**config.mk**
```make
export PLATFORM = asap7
export DESIGN_NAME = bubble_access_sequencer
export DESIGN_NICKNAME = d
export VERILOG_FILES = /design/src/rtl/bubble_seq_pkg.sv /design/src/rtl/bubble_edge_sync.sv /design/src/rtl/bubble_access_sequencer.sv
export SDC_FILE = /design/constraint.sdc
export NUM_CORES = 1
export LEC_CHECK = 0
export BUFFER_PORTS_ARGS = -buffer_cell BUFx2_ASAP7_75t_R
export CORE_MARGIN = 0.75
export CORE_UTILIZATION = 60
export CORNER = BC
export CTS_CLUSTER_DIAMETER = 15
export DETAILED_ROUTE_END_ITERATION = 12
export PLACE_DENSITY = 0.83
export SETUP_SLACK_MARGIN = 40.0
export SLEW_MARGIN = 20
export SYNTH_ARGS = -nofsm -noshare
export SYNTH_HDL_FRONTEND = slang
export SYNTH_HIERARCHICAL = 1
export SYNTH_MINIMUM_KEEP_SIZE = 0
export SYNTH_SLANG_ARGS = --single-unit
```
**constraint.sdc**
```tcl
# times in ps, capacitances in fF
create_clock -name master_clock -period 650 [get_ports master_clock]
set_input_delay 130 -clock master_clock [delete_from_list [all_inputs] [get_ports master_clock]]
set_output_delay 130 -clock master_clock [all_outputs]
set_load 3 [all_outputs]
```
**src/rtl/bubble_seq_pkg.sv**
```systemverilog
// Shared types and constants for the bubble access sequencer.
// Holds the FSM state encoding, default geometry and active-low output levels.
package bubble_seq_pkg;

    typedef enum logic [2:0] {
        ST_IDLE      = 3'd0,
        ST_SEEK      = 3'd1,
        ST_REPLICATE = 3'd2,
        ST_TRANSFER  = 3'd3,
        ST_STOP      = 3'd4,
        ST_DONE      = 3'd5
    } seq_state_e;

    localparam int POSITION_COUNT_DEF = 2053;
    localparam int POS_W_DEF          = 12;

    // Generator controls are active low.
    localparam logic SHIFT_ON  = 1'b0;
    localparam logic SHIFT_OFF = 1'b1;
    localparam logic REP_ON    = 1'b0;
    localparam logic REP_OFF   = 1'b1;

endpackage

```
**src/rtl/bubble_edge_sync.sv**
```systemverilog
// Two-flop synchronizer with an optional rising-edge pulse output.
// Edge pulse is one master-clock cycle wide, taken after the synchronizer.
module bubble_edge_sync #(
    parameter bit EDGE_OUT = 1'b0
) (
    input  logic clk_i,
    input  logic rst_ni,
    input  logic d_i,
    output logic level_o,
    output logic edge_o
);

    logic meta_q;
    logic sync_q;

    always_ff @(posedge clk_i or negedge rst_ni) begin
        if (!rst_ni) begin
            meta_q <= 1'b0;
            sync_q <= 1'b0;
        end else begin
            meta_q <= d_i;
            sync_q <= meta_q;
        end
    end

    assign level_o = sync_q;

    generate
        if (EDGE_OUT) begin : g_edge
            logic prev_q;

            always_ff @(posedge clk_i or negedge rst_ni) begin
                if (!rst_ni) begin
                    prev_q <= 1'b0;
                end else begin
                    prev_q <= sync_q;
                end
            end

            assign edge_o = sync_q & ~prev_q;
        end else begin : g_level
            assign edge_o = 1'b0;
        end
    endgenerate

endmodule

```
**src/rtl/bubble_access_sequencer.sv**
```systemverilog
// Page-access sequencer for the bubble timing generator; tracks loop position.
// Optional bootloop path is built when BUBBLE_BOOTLOOP_EN is defined.
//
// state     | meaning
// ----------+--------------------------------------------------------------
// IDLE      | waiting for a command, position frozen
// SEEK      | shifting until position reaches the replicate target
// REPLICATE | replicator gate held until the next position edge
// TRANSFER  | shifting TRANSFER_POSITIONS further positions
// STOP      | shift released, waiting for the coil to stop
// DONE      | one-cycle completion pulse
module bubble_access_sequencer
    import bubble_seq_pkg::*;
#(
    parameter int POSITION_COUNT     = POSITION_COUNT_DEF,
    parameter int POS_W              = POS_W_DEF,
    parameter int REPLICATE_OFFSET   = 1,
    parameter int TRANSFER_POSITIONS = 1
) (
    input  logic             master_clock,
    input  logic             master_reset_n,
    input  logic             cmd_valid,
    output logic             cmd_ready,
    input  logic [POS_W-1:0] cmd_page,
    input  logic             cmd_bootloop,
    input  logic             cmd_abort,
    output logic             busy,
    output logic             done,
    output logic             done_aborted,
    output logic [POS_W-1:0] current_position,
    output logic             bubble_shift_enable,
    output logic             replicator_enable,
    output logic             bootloop_enable,
    input  logic             position_change,
    input  logic             bubble_access
);

    localparam int TW     = POS_W + 1;
    localparam int XFER_W = (TRANSFER_POSITIONS > 1) ? $clog2(TRANSFER_POSITIONS) : 1;

    localparam logic [TW-1:0]     PC_W      = TW'(POSITION_COUNT);
    localparam logic [TW-1:0]     ADD_W     = TW'(POSITION_COUNT - REPLICATE_OFFSET);
    localparam logic [POS_W-1:0]  POS_LAST  = POS_W'(POSITION_COUNT - 1);
    localparam logic [XFER_W-1:0] XFER_LAST = XFER_W'(TRANSFER_POSITIONS - 1);

    seq_state_e        state_q, state_d;
    logic [POS_W-1:0]  pos_q, pos_d;
    logic [POS_W-1:0]  target_q, target_d;
    logic [XFER_W-1:0] xfer_q, xfer_d;
    logic              aborted_q, aborted_d;
    logic              shift_q, shift_d;
    logic              rep_q, rep_d;
    logic              boot_q, boot_d;

    logic              pos_edge;
    logic              access_sync;
    logic              pos_level_unused;
    logic              access_edge_unused;
    logic              accept;
    logic              active;
    logic              abort_hit;
    logic              boot_sel;
    logic [TW-1:0]     target_sum;
    logic [POS_W-1:0]  target_new;
    logic [POS_W-1:0]  pos_inc;

    bubble_edge_sync #(.EDGE_OUT(1'b1)) u_pos_sync (
        .clk_i   (master_clock),
        .rst_ni  (master_reset_n),
        .d_i     (position_change),
        .level_o (pos_level_unused),
        .edge_o  (pos_edge)
    );

    bubble_edge_sync #(.EDGE_OUT(1'b0)) u_access_sync (
        .clk_i   (master_clock),
        .rst_ni  (master_reset_n),
        .d_i     (bubble_access),
        .level_o (access_sync),
        .edge_o  (access_edge_unused)
    );

    assign cmd_ready = (state_q == ST_IDLE);
    assign busy      = (state_q != ST_IDLE);
    assign accept    = cmd_valid & cmd_ready;
    assign active    = (state_q == ST_SEEK) || (state_q == ST_REPLICATE) ||
                       (state_q == ST_TRANSFER);
    assign abort_hit = cmd_abort & active;

    // Page minus offset, modulo the loop; sum stays below 2*POSITION_COUNT.
    assign target_sum = {1'b0, cmd_page} + ADD_W;
    assign target_new = (target_sum >= PC_W) ? POS_W'(target_sum - PC_W)
                                             : target_sum[POS_W-1:0];
    assign pos_inc    = (pos_q == POS_LAST) ? '0 : pos_q + POS_W'(1);

`ifdef BUBBLE_BOOTLOOP_EN
    logic boot_lat_q;

    always_ff @(posedge master_clock or negedge master_reset_n) begin
        if (!master_reset_n) begin
            boot_lat_q <= 1'b0;
        end else if (accept) begin
            boot_lat_q <= cmd_bootloop;
        end
    end

    assign boot_sel = boot_lat_q;
`else
    logic bootloop_unused;
    assign bootloop_unused = cmd_bootloop;
    assign boot_sel        = 1'b0;
`endif

    always_ff @(posedge master_clock or negedge master_reset_n) begin
        if (!master_reset_n) begin
            state_q   <= ST_IDLE;
            pos_q     <= '0;
            target_q  <= '0;
            xfer_q    <= '0;
            aborted_q <= 1'b0;
            shift_q   <= SHIFT_OFF;
            rep_q     <= REP_OFF;
            boot_q    <= 1'b0;
        end else begin
            state_q   <= state_d;
            pos_q     <= pos_d;
            target_q  <= target_d;
            xfer_q    <= xfer_d;
            aborted_q <= aborted_d;
            shift_q   <= shift_d;
            rep_q     <= rep_d;
            boot_q    <= boot_d;
        end
    end

    always_comb begin
        state_d   = state_q;
        pos_d     = pos_q;
        target_d  = target_q;
        xfer_d    = xfer_q;
        aborted_d = aborted_q;

        // The coil can still be turning in STOP/DONE, so every non-idle state counts.
        if (pos_edge && (state_q != ST_IDLE)) begin
            pos_d = pos_inc;
        end

        unique case (state_q)
            ST_IDLE: begin
                if (accept) begin
                    target_d  = target_new;
                    aborted_d = 1'b0;
                    state_d   = (pos_q == target_new) ? ST_REPLICATE : ST_SEEK;
                end
            end
            ST_SEEK: begin
                if (pos_edge && (pos_inc == target_q)) begin
                    state_d = ST_REPLICATE;
                end
            end
            ST_REPLICATE: begin
                if (pos_edge) begin
                    state_d = ST_TRANSFER;
                    xfer_d  = '0;
                end
            end
            ST_TRANSFER: begin
                if (pos_edge) begin
                    if (xfer_q == XFER_LAST) begin
                        state_d = ST_STOP;
                    end else begin
                        xfer_d = xfer_q + XFER_W'(1);
                    end
                end
            end
            ST_STOP: begin
                if (!access_sync) begin
                    state_d = ST_DONE;
                end
            end
            ST_DONE: begin
                state_d = ST_IDLE;
            end
            default: begin
                state_d = ST_IDLE;
            end
        endcase

        if (abort_hit) begin
            state_d   = ST_STOP;
            aborted_d = 1'b1;
        end
    end

    // Registered controls follow state_q, except an abort releases them at once.
    always_comb begin
        shift_d = (active && !abort_hit) ? SHIFT_ON : SHIFT_OFF;
        rep_d   = ((state_q == ST_REPLICATE) && !abort_hit && !pos_edge) ? REP_ON : REP_OFF;
        boot_d  = boot_sel && (active || (state_q == ST_STOP));
    end

    assign done                = (state_q == ST_DONE);
    assign done_aborted        = done & aborted_q;
    assign current_position    = pos_q;
    assign bubble_shift_enable = shift_q;
    assign replicator_enable   = rep_q;
    assign bootloop_enable     = boot_q;

endmodule

```
==> results.sh, run 1 <==
export IMPL_first_global_vias=2418
export IMPL_track_usage=0.0921
export IMPL_critPathLaunchType="flop"
export IMPL_worstMarginPinSlew_ps=116
export IMPL_arrival_ps=370
export IMPL_crit_type="flop to flop"
export IMPL_cp_startpoint="current_position[0]"
export IMPL_status="completed"
export IMPL_hp_start="u_pos_sync/meta_q"
export IMPL_gp_congestion=0.572
export IMPL_grt_max_degree=36
export IMPL_path_cells="OR4x1 -> OR4x2 -> XNOR2x1 -> OR5x1 -> OR5x1 -> OAI21x1 -> AND4x1 -> AO211x2"
export IMPL_dpl_hpwl_um=516
export IMPL_finalMaxSlewViolations=0
export IMPL_rows=29
export IMPL_layout_nets=365
export IMPL_h_tree_depth=2
export IMPL_worst_path_most_repeated_cell="OR5x1"
export IMPL_initial_utilization=0.621
export IMPL_stdcell_count=405
export IMPL_r2r_setup_slack_ps=306
export IMPL_hold_class="flop to flop"
export IMPL_path_clk_slew_ps=23
export IMPL_fin_tns_setup_ps=0
export IMPL_achievable_frequency_ghz=2.91
export IMPL_drv_cap=0
export IMPL_die_h_um=9.58
export IMPL_cts_root_buf="BUFx2"
export IMPL_die_area_um2=91.7
export IMPL_cts_sinks=35
export IMPL_final_setup_viol_count=0
export IMPL_vias=2668
export IMPL_syn_to_final_growth_pct=12.7
export IMPL_hold_depth=1
export IMPL_dp_cells=397
export IMPL_wl_um=643
export IMPL_p_leak_nw=23.8
export IMPL_hold_path_end="u_pos_sync/level_o"
export IMPL_detail_route_first_pass_iterations=3
export IMPL_clkLatencyLatePin_ps=37
export IMPL_max_slew_margin_rel=0.636
export IMPL_cp_slowest_stage_delay_ps=76
export IMPL_final_common_cell="BUFx2"
export IMPL_crit_required_ps=677
export IMPL_crit_fanout=12
export IMPL_cp_end_kind="flop"
export IMPL_yosysWarnings=34
export IMPL_dp_slack_ps=269
export IMPL_drt_iter0_drc=42
export IMPL_cts_hold_buf=0
export IMPL_fin_ws_ps=306
export IMPL_fin_crit_sh=0.529
export IMPL_peakVddDrop_uv=1920
export IMPL_cts_tree="built"
export IMPL_r2r_end="state_q[0]"
export IMPL_powerDensity_mw_per_mm2=9290
export IMPL_hold_viol_final=0
export IMPL_layout_drive_gt1_share=0.337
export IMPL_overflow=0
export IMPL_cts_post_setup_buffers_inserted=0
export IMPL_ant_nets=0
export IMPL_rsz0062_at_grt="false"
export IMPL_grt_pass1_wl_um=1080
export IMPL_drc=0
export IMPL_holdWs_ps=33.4
export IMPL_vias_per_cell=6.59
export IMPL_finClkSkew_ps=2.90
export IMPL_clockBufferDepth=2
export IMPL_cts_resized=0
export IMPL_synthCells=290
export IMPL_wl_per_cell_um=1.59
export IMPL_final_core_util=0.700
export IMPL_mostFrequentLayoutCells="BUFx2, DFFASRHQNx1, TIEHIx1, INVx1, XNOR2x2"
export IMPL_numCtsBuffers=5
export IMPL_antenna_cells=0
export IMPL_syn_area_um2=39.1
export IMPL_ioPinCount=38
export IMPL_core_area_um2=63.0
export IMPL_cpMaxStageDelayCell="DFFASRHQNx1"
export IMPL_layout_min_cycle_time_ps=344
export IMPL_avgSynthCellArea_um2=0.135
export IMPL_die_width_um=9.58
export IMPL_regToRegStartpoint="current_position[0]"
export IMPL_portBuffers=35
export IMPL_r2r_cells=8
state kept, by name (all words and copies together), names as in the netlist:
register,count
u_access_sync/level_o,1
aborted_q,1
u_pos_sync/level_o,1
state_q,3
bubble_shift_enable,1
replicator_enable,1
current_position,12
u_pos_sync/meta_q,1
target_q,12
u_pos_sync/g_edge.prev_q,1
u_access_sync/meta_q,1
cell type report:
cell class,instances,area (µm²)
clock buffers,8,0.787
multi-input cells,199,22.6
fillers,373,18.9
flip-flops and latches,35,13.3
well taps,58,1.69
tie cells,36,1.57
repair buffers,35,2.55
inverters,34,1.57
metal layers:
layer,up-vias,global-route usage,routed length (µm)
M1,1047,-,-
M2,1468,0.217,255
M3,131,0.188,325
M4,22,0.0175,44
M5,0,0.0260,17
M6,0,0,0
M7,-,0,0
power breakdown:
part,switching (mW),internal [mW],leakage (nW),total (mW)
Combinational,0.0992,0.116,19.2,0.215
Sequential,0.0368,0.106,3.99,0.143
Clock,0.0259,0.0261,0.565,0.0520
stage by stage:
| stage | total power, mW | area (µm²) |
|---|---|---|
| after global placement | 0.356 | 43.3 |
| after CTS | 0.410 | 44.1 |
| after detailed placement | 0.359 | 43.3 |
| final | 0.410 | 44.1 |
| after global routing | 0.424 | 44.1 |
| after floorplan | 0.336 | 40.5 |
critical path: cells and delay by family (launching register included):
kind | cells | cell delay (ps)
flip-flops | 1 | 76
AO/OA/AOI/OAI | 2 | 39
XOR/XNOR | 1 | 17
AND/OR/NAND/NOR | 5 | 197
worst max-delay path by stage:
stage,end,slack (ps)
global placement,state_q[1],271
detailed placement,state_q[1],269
global route,state_q[0],298
finish,state_q[0],306
CTS,state_q[0],309
floorplan,state_q[1],282
(Power assumes the default switching activity.)
==> run 2, diff against run 1 <==
--- a/config.mk
+++ b/config.mk
@@ -7,11 +7,11 @@
 export LEC_CHECK = 0
 export BUFFER_PORTS_ARGS = -buffer_cell BUFx2_ASAP7_75t_R
 export CORE_MARGIN = 0.75
-export CORE_UTILIZATION = 60
+export CORE_UTILIZATION = 59
 export CORNER = BC
 export CTS_CLUSTER_DIAMETER = 15
 export DETAILED_ROUTE_END_ITERATION = 12
-export PLACE_DENSITY = 0.83
+export PLACE_DENSITY = 0.82
 export SETUP_SLACK_MARGIN = 40.0
 export SLEW_MARGIN = 20
 export SYNTH_ARGS = -nofsm -noshare
==> constraint.sdc (replaced) <==
# times in ps, capacitances in fF
create_clock -name master_clock -period 361 [get_ports master_clock]
set_input_delay 72.2 -clock master_clock [delete_from_list [all_inputs] [get_ports master_clock]]
set_output_delay 72.2 -clock master_clock [all_outputs]
set_load 3 [all_outputs]
==> results.sh, run 2 (same netlist as run 1, synthesis figures left out) <==
export IMPL_layout_nets=369
export IMPL_core_area_um2=63.4
export IMPL_wl_um=665
export IMPL_seq_power_share=0.315
export IMPL_cpMaxStageDelayCell="DFFASRHQNx1"
export IMPL_crit_type="flop to flop"
export IMPL_critPathLaunchType="flop"
export IMPL_numCtsBuffers=5
export IMPL_clockPowerShare=0.135
export IMPL_path_clk_slew_ps=25
export IMPL_final_setup_viol_count=0
export IMPL_cp_slowest_stage_delay_ps=55
export IMPL_fin_tns_setup_ps=0
export IMPL_layout_min_cycle_time_ps=299
export IMPL_syn_to_final_growth_pct=13.7
export IMPL_die_h_um=9.64
export IMPL_vias=2741
export IMPL_wl_m3_um=333
export IMPL_gp_congestion=0.577
export IMPL_finalMaxSlewViolations=0
export IMPL_hold_class="primary input to flop"
export IMPL_finalPower_uw=755
export IMPL_clockBufferDepth=2
export IMPL_arrival_ps=325
export IMPL_worst_path_buf_inv=1
export IMPL_cts_resized=0
export IMPL_path_delay_family="simple AND/OR/NAND/NOR gates"
export IMPL_achievable_frequency_ghz=3.34
export IMPL_holdWs_ps=30.1
export IMPL_p_sw_frac=0.396
export IMPL_die_area_um2=93.0
export IMPL_wl_m4_um=62
export IMPL_overflow=0
export IMPL_switching_power_uw=299
export IMPL_crit_fanout=9
export IMPL_worstMarginPinSlew_ps=117
export IMPL_fin_crit_sh=0.828
export IMPL_final_common_cell="BUFx2"
export IMPL_cts_hold_buf=0
export IMPL_grt_pass1_wl_um=1100
export IMPL_layout_drive_gt1_share=0.345
export IMPL_wl_m2_um=244
export IMPL_portBuffers=35
export IMPL_grt_max_degree=36
export IMPL_rsz0062_at_grt="false"
export IMPL_wl_per_cell_um=1.63
export IMPL_ioPinCount=38
export IMPL_antenna_cells=0
export IMPL_cts_tree="built"
export IMPL_cts_post_setup_buffers_inserted=0
export IMPL_path_cells="OR4x1 -> BUFx3 -> OR4x1 -> OAI21x1 -> AND3x1 -> XNOR2x2 -> OAI21x1 -> AND4x1 -> AO211x2"
export IMPL_rows=29
export IMPL_powerDensity_mw_per_mm2=17000
export IMPL_cts_sinks=35
export IMPL_track_usage=0.0947
export IMPL_fill_cells=351
export IMPL_status="completed"
export IMPL_finClkSkew_ps=3.27
export IMPL_crit_required_ps=387
export IMPL_vias_per_cell=6.70
export IMPL_cp_end_kind="flop"
export IMPL_ant_nets=0
export IMPL_clkLatencyLatePin_ps=39
export IMPL_hold_viol_final=0
export IMPL_h_tree_depth=2
export IMPL_drv_cap=0
export IMPL_drt_iter0_drc=54
export IMPL_drc=0
export IMPL_max_slew_margin_rel=0.635
export IMPL_initial_utilization=0.617
export IMPL_internal_power_uw=456
export IMPL_dpl_hpwl_um=535
export IMPL_p_leak_nw=24.3
export IMPL_die_width_um=9.64
export IMPL_detail_route_first_pass_iterations=4
export IMPL_mostFrequentLayoutCells="BUFx2, DFFASRHQNx1, TIEHIx1, INVx1, XNOR2x2"
export IMPL_combinationalPowerShare=0.550
export IMPL_first_global_vias=2559
export IMPL_peakVddDrop_uv=3920
export IMPL_cts_root_buf="BUFx2"
-- run 2: layout make-up --
| type | instances | area, µm² | share of cell area |
|---|---|---|---|
| multi-input combinational | 199 | 22.6 | 0.509 |
| sequential | 35 | 13.3 | 0.298 |
| timing repair buffer | 39 | 2.90 | 0.0652 |
| tap | 58 | 1.69 | 0.0380 |
| inverter | 34 | 1.57 | 0.0354 |
| tie | 36 | 1.57 | 0.0354 |
| clock buffer | 7 | 0.773 | 0.0174 |
| clock inverter | 1 | 0.0729 | 0.00164 |
-- run 2: worst paths after layout --
path                                          start              endpoint  slack [ps]  cells after the start
max in group asynchronous            master_reset_n     replicator_enable         264                      1
worst min register to register    u_pos_sync/meta_q    u_pos_sync/level_o          32                      1
worst min-delay path                  bubble_access  u_access_sync/meta_q          30                      1
worst max register to register  current_position[2]            state_q[0]          62                      9
worst max-delay path            current_position[2]            state_q[0]          62                      9
min in group asynchronous            master_reset_n    u_pos_sync/level_o          48                      1
-- run 2: layer usage --
metal / GRT usage / share of wire
M7: 0 / 0
M6: 0 / 0
M5: 0.0341 / 0.036
M4: 0.0236 / 0.093
M3: 0.195 / 0.50
M2: 0.209 / 0.37
-- run 2: stage by stage --
| step | instances | util | instance area [µm²] | setup slack (ps) |
|---|---|---|---|---|
| finish | 409 | 0.702 | 44.5 | 62.0 |
| global route | 409 | 0.702 | 44.5 | 57.6 |
| CTS | 409 | 0.702 | 44.5 | 65.5 |
| detailed placement | 401 | 0.688 | 43.7 | 37.5 |
| global placement | 401 | 0.688 | 43.7 | 39.2 |
| floorplan | 321 | - | 40.5 | 50.5 |
-- run 2: power groups by stage --
stage                     logic [mW]  registers (mW)  clock network [mW]
after floorplan                0.373           0.232                   0
after global placement         0.408           0.241                   0
after detailed placement       0.414           0.242                   0
after CTS                      0.415           0.238               0.102
after global routing           0.433           0.241               0.107
final                          0.416           0.238               0.102
==> run 3, diff against run 2 <==
==> constraint.sdc (replaced) <==
# times in ps, capacitances in fF
create_clock -name master_clock -period 300 [get_ports master_clock]
set_input_delay 60 -clock master_clock [delete_from_list [all_inputs] [get_ports master_clock]]
set_output_delay 60 -clock master_clock [all_outputs]
set_load 3 [all_outputs]
==> results.sh, run 3 (same netlist as run 1, synthesis figures left out) <==
export IMPL_status="completed"
export IMPL_hp_start="position_change"
export IMPL_vias_per_cell=6.44
export IMPL_h_tree_depth=2
export IMPL_seq_power_share=0.284
export IMPL_highest_layer="M5"
export IMPL_fill_cells=317
export IMPL_layout_min_cycle_time_ps=272
export IMPL_r2r_cells=8
export IMPL_crit_fanout=4
export IMPL_crit_type="flop to flop"
export IMPL_finalMaxSlewViolations=0
export IMPL_clkLatencyLatePin_ps=38
export IMPL_ioPinCount=38
export IMPL_numCtsBuffers=5
export IMPL_overflow=0
export IMPL_p_sw_frac=0.383
export IMPL_path_delay_family="simple AND/OR/NAND/NOR gates"
export IMPL_regToRegStartpoint="current_position[3]"
export IMPL_final_common_cell="BUFx2"
export IMPL_hold_depth=1
export IMPL_cts_sinks=35
export IMPL_mostFrequentLayoutCells="BUFx2, DFFASRHQNx1, TIEHIx1, BUFx3"
export IMPL_hold_class="primary input to flop"
export IMPL_vias=2855
export IMPL_core_area_um2=63.4
export IMPL_layout_drive_gt1_share=0.413
export IMPL_initial_utilization=0.617
export IMPL_wl_m2_um=251
export IMPL_crit_required_ps=325
export IMPL_r2r_setup_slack_ps=28
export IMPL_path_cells="OR4x2 -> OR4x2 -> XNOR2x1 -> OR5x1 -> OR5x1 -> OAI21x1 -> AND4x1 -> AO211x2"
export IMPL_wl_m4_um=64
export IMPL_portBuffers=35
export IMPL_syn_to_final_growth_pct=22.5
export IMPL_die_h_um=9.64
export IMPL_arrival_ps=297
export IMPL_wl_m3_um=347
export IMPL_finClkSkew_ps=3.19
export IMPL_post_dp_cell_area_um2=45.4
export IMPL_rsz0062_at_grt="true"
export IMPL_hold_viol_final=0
export IMPL_powerDensity_mw_per_mm2=20300
export IMPL_final_seq_area_um2=13.3
export IMPL_critPathLaunchType="flop"
export IMPL_hold_path_end="u_pos_sync/meta_q"
export IMPL_wl_um=686
export IMPL_drc=0
export IMPL_dp_slack_ps=8.47
export IMPL_drt_iter0_drc=48
export IMPL_cts_tree="built"
export IMPL_cp_end_kind="flop"
export IMPL_r2r_end="state_q[0]"
export IMPL_cts_hold_buf=0
export IMPL_internal_power_uw=600
export IMPL_layout_nets=403
export IMPL_gp_congestion=0.597
export IMPL_die_width_um=9.64
export IMPL_peakVddDrop_uv=5040
export IMPL_fin_ws_ps=28.4
export IMPL_clockPowerShare=0.125
export IMPL_worstMarginPinSlew_ps=118
export IMPL_antenna_cells=0
export IMPL_cp_slowest_stage_delay_ps=47
export IMPL_achievable_frequency_ghz=3.68
export IMPL_final_setup_viol_count=0
export IMPL_design_area_um2=47.9
export IMPL_ant_nets=0
export IMPL_path_clk_slew_ps=24
export IMPL_fin_tns_setup_ps=0
export IMPL_multiInputGateArea_um2=22.9
export IMPL_grt_pass1_wl_um=1160
export IMPL_switching_power_uw=373
export IMPL_track_usage=0.0980
export IMPL_grt_max_degree=36
export IMPL_die_area_um2=93.0
export IMPL_detail_route_first_pass_iterations=4
export IMPL_max_slew_margin_rel=0.631
export IMPL_p_leak_nw=28.7
export IMPL_first_global_vias=2669
export IMPL_cts_root_buf="BUFx2"
export IMPL_worst_path_buf_inv=0
export IMPL_cpMaxStageDelayCell="DFFASRHQNx1"
export IMPL_combinationalPowerShare=0.591
export IMPL_drv_cap=0
export IMPL_wl_per_cell_um=1.55
export IMPL_finalPower_uw=973
export IMPL_clockBufferDepth=2
export IMPL_holdWs_ps=18.3
export IMPL_dpl_hpwl_um=546
export IMPL_rows=29
export IMPL_fin_crit_sh=0.905
[run 3: cell types whose count changed in the layout (fill, tap and decap cells not counted)]
cell,before,now
BUFx3,4,34
BUFx6f,0,4
OR4x1,7,4
OR4x2,2,5
AND5x1,1,0
AND5x2,0,1
[run 3: layer usage]
metal	up-vias	track usage
M7	-	0
M6	0	0
M5	0	0.0265
M4	26	0.0218
M3	156	0.203
M2	1551	0.226
M1	1122	-
[run 3: power groups by stage]
stage	combinational [mW]	sequential, mW	clock (mW)
floorplan	0.450	0.279	0
global placement	0.526	0.281	0
detailed placement	0.534	0.281	0
CTS	0.569	0.276	0.122
global route	0.599	0.279	0.127
finish	0.575	0.277	0.121
[run 3: through the flow]
step,utilization,std cells
global route,0.756,443
detailed placement,0.717,420
finish,0.756,443
global placement,0.717,420
CTS,0.750,439
floorplan,-,321
[run 3: final cells by class]
type | instances | share of cell area
inverters | 34 | 0.0329
well taps | 58 | 0.0353
multi-input cells | 199 | 0.477
flip-flops and latches | 35 | 0.277
clock buffers | 7 | 0.0161
repair buffers | 73 | 0.127
tie cells | 36 | 0.0329
clock inverters | 1 | 0.00152
[run 3: worst max-delay path by stage]
| stage | start | end | slack (ps) | cells after the start |
|---|---|---|---|---|
| 2_1_floorplan | cmd_page[1] | state_q[1] | 15 | 9 |
| 3_3_place_gp | cmd_page[9] | state_q[1] | 8 | 9 |
| 3_5_place_dp | cmd_page[9] | state_q[1] | 8 | 9 |
| 4_1_cts | current_position[3] | state_q[0] | 30 | 8 |
| 5_1_grt | current_position[0] | state_q[0] | 24 | 10 |
| 6_report | current_position[3] | state_q[0] | 28 | 8 |
[run 3: timing repair]
action / in CTS / in global routing
setup buffers: 11 / 4
endpoints found under the setup margin: 3 / 3
resized for setup: 3 / 0
pin swaps: 10 / 6
[run 3: worst reg2reg max path, stage by stage (launching register included)]
cell         delay [ps]
DFFASRHQNx1          47
OR4x2                40
OR4x2                38
XNOR2x1              16
OR5x1                27
OR5x1                31
OAI21x1              17
AND4x1               26
AO211x2              18
